--- src/rtl/uart_tx.sv ---
// UART transmitter: start bit, 8 data bits LSB first, optional parity, one stop bit.
// Bit timing is a per-bit cycle counter; tx is registered so the pin never sees input glitches.
//
// state  | meaning
// IDLE   | line high, waiting for tx_start
// START  | start bit (0)
// DATA   | data bits, LSB first
// PARITY | parity bit (skipped when PARITY_EN=0)
// STOP   | stop bit (1); tx_done pulses on its final edge
module uart_tx #(
  parameter int CLKS_PER_BIT = 5208,
  parameter int PARITY_EN    = 1,
  parameter int PARITY_ODD   = 0
) (
  input  logic       clk,
  input  logic       rst,
  input  logic       tx_start,
  input  logic [7:0] tx_data,
  output logic       tx,
  output logic       tx_busy,
  output logic       tx_done
);

  localparam int CW = $clog2(CLKS_PER_BIT);
  localparam logic [CW-1:0] CNT_MAX = CW'(CLKS_PER_BIT - 1);

  localparam logic [2:0] S_IDLE   = 3'd0;
  localparam logic [2:0] S_START  = 3'd1;
  localparam logic [2:0] S_DATA   = 3'd2;
  localparam logic [2:0] S_PARITY = 3'd3;
  localparam logic [2:0] S_STOP   = 3'd4;

  logic [2:0]    state_q, state_d;
  logic [7:0]    shift_reg_q, shift_reg_d;
  logic [2:0]    bit_idx_q, bit_idx_d;
  logic [CW-1:0] clk_cnt_q, clk_cnt_d;
  logic          parity_bit_q, parity_bit_d;
  logic          tx_q, tx_d;
  logic          busy_q, busy_d;
  logic          done_q, done_d;

  logic          bit_end;
  logic [2:0]    nxt_idx;

  assign bit_end = (clk_cnt_q == CNT_MAX);
  assign nxt_idx = bit_idx_q + 3'd1;

  always_comb begin
    state_d      = state_q;
    shift_reg_d  = shift_reg_q;
    bit_idx_d    = bit_idx_q;
    clk_cnt_d    = clk_cnt_q;
    parity_bit_d = parity_bit_q;
    tx_d         = tx_q;
    busy_d       = busy_q;
    done_d       = 1'b0;

    case (state_q)
      S_IDLE: begin
        tx_d   = 1'b1;
        busy_d = 1'b0;
        if (tx_start) begin
          shift_reg_d  = tx_data;
          parity_bit_d = (^tx_data) ^ (PARITY_ODD != 0);
          clk_cnt_d    = '0;
          state_d      = S_START;
          tx_d         = 1'b0;
          busy_d       = 1'b1;
        end
      end

      S_START: begin
        if (bit_end) begin
          clk_cnt_d = '0;
          bit_idx_d = 3'd0;
          state_d   = S_DATA;
          tx_d      = shift_reg_q[0];
        end else begin
          clk_cnt_d = clk_cnt_q + CW'(1);
        end
      end

      S_DATA: begin
        if (bit_end) begin
          clk_cnt_d = '0;
          bit_idx_d = nxt_idx;
          if (bit_idx_q == 3'd7) begin
            if (PARITY_EN != 0) begin
              state_d = S_PARITY;
              tx_d    = parity_bit_q;
            end else begin
              state_d = S_STOP;
              tx_d    = 1'b1;
            end
          end else begin
            // tx is registered, so load the upcoming bit one edge early
            tx_d = shift_reg_q[nxt_idx];
          end
        end else begin
          clk_cnt_d = clk_cnt_q + CW'(1);
        end
      end

      S_PARITY: begin
        if (bit_end) begin
          clk_cnt_d = '0;
          state_d   = S_STOP;
          tx_d      = 1'b1;
        end else begin
          clk_cnt_d = clk_cnt_q + CW'(1);
        end
      end

      S_STOP: begin
        tx_d = 1'b1;
        if (bit_end) begin
          clk_cnt_d = '0;
          state_d   = S_IDLE;
          busy_d    = 1'b0;
          done_d    = 1'b1;
        end else begin
          clk_cnt_d = clk_cnt_q + CW'(1);
        end
      end

      default: begin
        state_d   = S_IDLE;
        clk_cnt_d = '0;
        tx_d      = 1'b1;
        busy_d    = 1'b0;
      end
    endcase
  end

  // tx resets to 1 so an aborted frame releases the line high without a low glitch
  always_ff @(posedge clk or posedge rst) begin
    if (rst) begin
      state_q      <= S_IDLE;
      shift_reg_q  <= '0;
      bit_idx_q    <= '0;
      clk_cnt_q    <= '0;
      parity_bit_q <= 1'b0;
      tx_q         <= 1'b1;
      busy_q       <= 1'b0;
      done_q       <= 1'b0;
    end else begin
      state_q      <= state_d;
      shift_reg_q  <= shift_reg_d;
      bit_idx_q    <= bit_idx_d;
      clk_cnt_q    <= clk_cnt_d;
      parity_bit_q <= parity_bit_d;
      tx_q         <= tx_d;
      busy_q       <= busy_d;
      done_q       <= done_d;
    end
  end

  assign tx      = tx_q;
  assign tx_busy = busy_q;
  assign tx_done = done_q;

endmodule

--- config.mk ---
export PLATFORM = ihp-sg13g2
export DESIGN_NAME = uart_tx
export DESIGN_NICKNAME = d
export VERILOG_FILES = /design/src/rtl/uart_tx.sv
export SDC_FILE = /design/constraint.sdc
export NUM_CORES = 1
export LEC_CHECK = 0
export ABC_AREA = 1
export BUFFER_PORTS_ARGS = -buffer_cell sg13g2_buf_2
export CORE_MARGIN = 20
export CORE_UTILIZATION = 60
export CTS_CLUSTER_SIZE = 5
export DETAILED_ROUTE_END_ITERATION = 10
export PLACE_DENSITY = 0.82
export SYNTH_ARGS = -nofsm -noshare
export SYNTH_HDL_FRONTEND = slang
export SYNTH_SLANG_ARGS = --single-unit
--- constraint.sdc ---
create_clock -name clk -period 2.5 [get_ports clk]
set_input_delay 0.25 -clock clk [delete_from_list [all_inputs] [get_ports clk]]
set_output_delay 0.25 -clock clk [all_outputs]
set_load 0.01 [all_outputs]
==> reports/metrics.cfg, run 1 <==
[timing]
worst_clock_skew_ps = 5.76
timing.fmax_mhz = 819
timing_worst_slew_pin_value_ps = 337
slew_headroom_pct = 86.5
min_period_over_period_pct = 48.8
period_minus_slack_ps = 1220
setup_tns_ps = 0
drv_fanout = 0
rsz0062_at_grt = no
finalMaxSlewViolations = 0
setup_violations = 0
hold_violations = 0

[power]
vdd_drop_max_mv = 2.74
post-layout-total-power_mw = 1.54
power.static_leakage_nw = 109
power_density_nw_per_um2 = 463

[route]
ant_nets = 0
route.detailed.wl_per_inst_microns = 21.1
metal4WireLength_microns = 189
metal3_length_mm = 2.28
post_route_metal2_wirelength_mm = 2.38
drt-pass1-iter-count = 4
route.detailed.vias_per_inst = 6.10
route.final.wire_length_mm = 4.84
first_iter_violations = 67
num_vias = 1404
drt_drc_violations_left = 0

[setup_path]
worstSetupPathType = register to register
cpPeakStageDelay_ps = 240
timing.critical_path.arrival_ps = 1310
critPathSlowestCell = dfrbpq_1
setup.worst_path.end_class = register
cp_data_required_time_ps = 2590
sort_of_element_at_the_start_of_the_critical_path = register
worstPathCellList = nor2_1 > nand3b_1 > inv_1 > a21oi_1 > nand2_2 > nand2_1 > o21ai_1
timing.critical_path.fanout_max = 8

[global_route]
first_global_vias = 1405
grt_pass1_wl_mm = 8.10
grt_antenna_before_repair = 0
pin_count_of_the_biggest_net_entering_global_routing = 9
grtUsageTotal_pct = 5.98
global_route.overflow_total = 0

[finish]
fill_cells = 238
insertedDiodeCount = 0
design.final.nets = 242
layout.area.seq_sq_um = 1520
multiInputGateArea_sq_um = 1350
areaGrowthSynthToFinish_pct = 9.29
post_route_cells_drive_above_1_share_pct = 15.2

[die]
coreArea_sq_um = 4830
taps = 0
floorplan.initialDensity_pct = 63.0
boundaryPins = 14
die_h_microns = 111
width_of_the_die_microns = 111
floorplan.rows = 18
die_area_sq_um = 12400

[clocking]
cts_made_buffers = 9
cts.sinks = 31
clk_root_buffer_cell = buf_4
cts_repair_resize_count = 0
clock_tree.buffer_depth = 2
post_cts_setup_inserts = 0
hold_buffers = 0
clkLatencyLatePin_ps = 220
worst_setup_hold_path_clk_slew_ps = 40
tritoncts_clock_tree = done
htreeDepth = 3

[synthesis]
synth.net_count = 214
synth_area_sq_um = 3050
flip_flop_and_latch_count_after_synthesis = 31
dominantRegCellSynth = dfrbpq_1
synth_area_leader_cell = dfrbpq_1
syn-mean-instance-area_sq_um = 15.0
yosysSeqAreaShare_pct = 49.9
synth.top_cell.area_share_pct = 49.9
netlist_top_cells_count = dfrbpq_1, nand2_1, inv_1
synth_most_common_cell = dfrbpq_1
number_of_instances_in_the_synthesized_netlist = 203
synth_cell_types = 21
netlist_top_cells_area = dfrbpq_1, nand2_1, nand3_1
synth.yosys.warnings = 1

[status]
status = finished clean

[placement]
routabilityCongestion = 0.510
hpwlAfterDp_mm = 3.77
place.port_buffers = 13

[flow_run]
max_cap_violations = 0

[hold_path]
worst_hold_path_type = input pin to register

[layout make-up]
class / instances / share of cell area, %
clock buffers: 9 / 3.92
clock inverters: 1 / 0.163
inverters: 29 / 4.85
multi-input cells: 141 / 40.6
flip-flops and latches: 31 / 45.6
repair buffers: 19 / 4.85
[report_power, final]
part | internal [mW] | total, mW | switching [mW]
clock network | 0.132 | 0.243 | 0.111
registers | 0.857 | 0.925 | 0.0678
logic | 0.152 | 0.375 | 0.223
total | 1.14 | 1.54 | 0.401
[cells in the final DEF, fill, tap and decap left out, types with 3 or more instances in the layout]
cell type	count
buf_2	13
o21ai_1	13
xnor2_1	8
nand2_2	5
nor2_2	3
mux2_1	8
buf_4	9
nand4_1	4
buf_1	6
nor2_1	22
nor2b_1	3
a21oi_1	10
dfrbpq_1	31
nand2_1	29
inv_1	28
nand2b_1	3
nand3_1	21
nor3_1	6
[path summary, 6_finish.rpt]
kind | startpoint | endpoint | slack [ps] | depth (start not counted)
max | state_q[0] | state_q[2] | 1280 | 7
min reg2reg | tx | tx | 300 | 2
min | tx_data[4] | shift_reg_q[4] | 240 | 2
max in group asynchronous | rst | clk_cnt_q[3] | 1720 | 4
min in group asynchronous | rst | shift_reg_q[4] | 270 | 2
max reg2reg | state_q[0] | state_q[2] | 1280 | 7
[state kept, by name, summed over array words and instances (netlist names)]
register      flops
tx_done           1
bit_idx_q         3
tx                1
clk_cnt_q        13
tx_busy           1
parity_bit_q      1
state_q           3
shift_reg_q       8
[metal layers]
metal	GRT usage, %	vias to the layer above	part of all wire [%]
Metal5	0	-	0
Metal4	0.0786	0	3.9
Metal3	10.5	44	47
Metal2	13.8	612	49
Metal1	-	748	-
[per-stage QoR]
| step | setup slack [ps] | utilization, % | instances | instance area, sq um | hold slack [ps] |
|---|---|---|---|---|---|
| floorplan | 1510 | - | 203 | 3050 | 268 |
| global placement | 1380 | 66.1 | 220 | 3190 | 290 |
| detailed placement | 1300 | 66.1 | 220 | 3190 | 295 |
| CTS | 1290 | 68.9 | 230 | 3330 | 230 |
| global route | 1120 | 68.9 | 230 | 3330 | 210 |
| finish | 1280 | 68.9 | 230 | 3330 | 239 |
[logic make-up (layout without fill, tap and decap cells)]
kind of cell           count (synthesis)  after routing  synth area share (%)
flip-flops                            31             31                  49.9
AND/OR/NAND/NOR                      101            101                  28.5
buffers and inverters                 31             58                  5.78
XOR/XNOR                               8              8                  3.81
multiplexers                           8              8                  4.76
AO/OA/AOI/OAI                         24             24                  7.33
[worst max-delay path: cells and delay by family (launching register included)]
family                 cells  cell delay, ps
AND/OR/NAND/NOR            4             520
buffers and inverters      1             190
flip-flops                 1             240
AO/OA/AOI/OAI              2             140
Power figures use the tool's default switching activity.
==> run 2, diff against run 1 <==
ABC_AREA = 0   (was 1)
CORE_UTILIZATION = 59   (was 60)
PLACE_DENSITY = 0.81   (was 0.82)
clock period = 1.2 ns   (was 2.5 ns; I/O delays follow)
==> reports/metrics.cfg, run 2 <==
[die]
floorplan.initialDensity_pct = 63.4
floorplan.rows = 18
width_of_the_die_microns = 113
coreArea_sq_um = 4930
die_h_microns = 113
taps = 0
boundaryPins = 14
die_area_sq_um = 12700

[route]
post_route_metal2_wirelength_mm = 2.85
first_iter_violations = 81
metal3_length_mm = 2.34
route.final.wire_length_mm = 5.33
ant_nets = 0
top_signal_layer_used = Metal4
route.detailed.wl_per_inst_microns = 24.3
metal4WireLength_microns = 138
num_vias = 1404
drt_drc_violations_left = 0
route.detailed.vias_per_inst = 6.41
drt-pass1-iter-count = 4

[timing]
finalMaxSlewViolations = 0
hold_violations = 0
timing.fmax_mhz = 871
drv_fanout = 0
min_period_over_period_pct = 95.6
period_minus_slack_ps = 1150
worst_clock_skew_ps = 3.85
setup_violations = 0
setup_tns_ps = 0
rsz0062_at_grt = no
timing_worst_slew_pin_value_ps = 222
setup_slack_ps = 52.3
slew_headroom_pct = 91.1

[clocking]
cts.sinks = 31
cts_made_buffers = 9
clkLatencyLatePin_ps = 220
worst_setup_hold_path_clk_slew_ps = 40
clock_tree.buffer_depth = 2
htreeDepth = 3
clk_root_buffer_cell = buf_4
tritoncts_clock_tree = done
hold_buffers = 0

[finish]
areaGrowthSynthToFinish_pct = 10.4
top_register = clk_cnt_q
design.final.nets = 231
largest_reg_flops = 13
final_cell_mix = dfrbpq_1, o21ai_1, nor2_1
multiInputGateArea_sq_um = 1480
layout.area.seq_sq_um = 1520
post_route_cells_drive_above_1_share_pct = 15.1
layout.cells.most_common = dfrbpq_1
insertedDiodeCount = 0
utilization_pct = 70.1
fill_cells = 217
largest_registers = clk_cnt_q: 13 flops, shift_reg_q: 8 flops

[placement]
hpwlAfterDp_mm = 4.09
place.port_buffers = 13
dp_worst_setup_slack_ps = 39.0
routabilityCongestion = 0.511

[setup_path]
worstSetupPathType = register to register
timing.critical_path.arrival_ps = 1230
timing.critical_path.fanout_max = 5
setup.reg_to_reg.worst_slack_ps = 50
cp_data_required_time_ps = 1280
reg2reg_to = bit_idx_q[2]
sort_of_element_at_the_start_of_the_critical_path = register
worstRegToRegCells = 5
setup.worst_path.end_class = register
regToRegStartpoint = clk_cnt_q[7]

[synthesis]
synth_area_sq_um = 3130
flip_flop_and_latch_count_after_synthesis = 31
number_of_instances_in_the_synthesized_netlist = 182
synth.net_count = 193
synth_compound_gate_area_share_pct = 11.4
synth.top_cell.area_share_pct = 48.6
yosysSeqAreaShare_pct = 48.6
post_synth_and_or_nand_nor_area_fraction_pct = 20.3
synth.mux.area_fraction_pct = 7.54
netlist_top_cells_count = dfrbpq_1, o21ai_1, nor2_1
synth.yosys.warnings = 1
dominantRegCellSynth = dfrbpq_1
synth_most_common_cell = dfrbpq_1
syn-mean-instance-area_sq_um = 17.2
synth_comb_area_leader = simple AND/OR/NAND/NOR gates
netlist_top_cells_area = dfrbpq_1, mux2_1, o21ai_1
synth_cell_types = 31
synth_area_leader_cell = dfrbpq_1
post_synth_xor_area_fraction_pct = 7.89

[global_route]
grtUsageTotal_pct = 6.36
grt_antenna_before_repair = 0
pin_count_of_the_biggest_net_entering_global_routing = 9
grt_pass1_wl_mm = 8.80
first_global_vias = 1472
global_route.overflow_total = 0

[power]
vdd_drop_max_mv = 8.56
power_density_nw_per_um2 = 882
post-layout-total-power_mw = 3.05
power.static_leakage_nw = 113

[hold_path]
worst_hold_path_type = input pin to register
hp-start = tx_data[5]
timing.hold.worst_path_depth = 2
hold_path_end = shift_reg_q[5]

[status]
status = finished clean

[flow_run]
max_cap_violations = 0

run 2: cell count changes after synthesis, sizes merged, moves of 3 or more:
| cell | change |
|---|---|
| and2 | +4 |
| xor2 | +6 |
| nand2 | -19 |
| a21oi | -5 |
| mux2 | +5 |
| nor3 | -4 |
| buf | +5 |
| inv | -21 |
| xnor2 | +3 |
| o21ai | +10 |
| nand3 | -16 |
| a21o | +3 |
| nor2 | -4 |
run 2: cell families after synthesis:
group,count (synthesis)
flip-flops,31
multiplexers,13
buffers and inverters,15
AO/OA/AOI/OAI,36
AND/OR/NAND/NOR,70
XOR/XNOR,17
run 2: report_power, final:
group	switching [mW]	total [mW]	internal, mW
clock network	0.240	0.516	0.276
registers	0.121	1.86	1.74
logic	0.337	0.673	0.336
run 2: layout make-up:
class | count | share of cell area [%]
clock buffers | 9 | 3.78
clock inverters | 1 | 0.158
inverters | 8 | 1.26
multi-input cells | 136 | 42.8
flip-flops and latches | 31 | 44.0
repair buffers | 34 | 8.04
run 2: through the flow:
step                      cell area [sq um]  hold WS, ps  std cells
after CTS                              3430         96.1        217
after global routing                   3450         83.6        219
final                                  3450          103        219
after detailed placement               3290          298        207
after global placement                 3290          273        207
after floorplan                        3130          251        182
run 2: what timing repair did:
item | in CTS | in global routing
setup endpoints to repair | 0 | 13
setup buffers | 0 | 2
resized for setup | 0 | 3
run 2: per-layer routing:
metal | GRT usage (%) | up-vias
Metal5 | 0 | -
Metal4 | 0.154 | 0
Metal3 | 9.63 | 31
Metal2 | 16.6 | 648
Metal1 | - | 725
run 2: critical path, cell delays in order, from the launching register on:
cell	delay, ps
dfrbpq_1	220
nor4_2	150
and4_2	230
and3_1	210
a22oi_1	80
o21ai_1	120
run 2: how the worst max path moves through the flow:
stage,cells past startpoint,end,startpoint,slack (ps)
after floorplan,5,state_q[0],clk_cnt_q[5],100
after global placement,6,clk_cnt_q[4],clk_cnt_q[7],110
after CTS,6,clk_cnt_q[3],clk_cnt_q[7],30
final,5,bit_idx_q[2],clk_cnt_q[7],50
after detailed placement,6,clk_cnt_q[3],clk_cnt_q[7],40
after global routing,5,bit_idx_q[2],clk_cnt_q[7],9
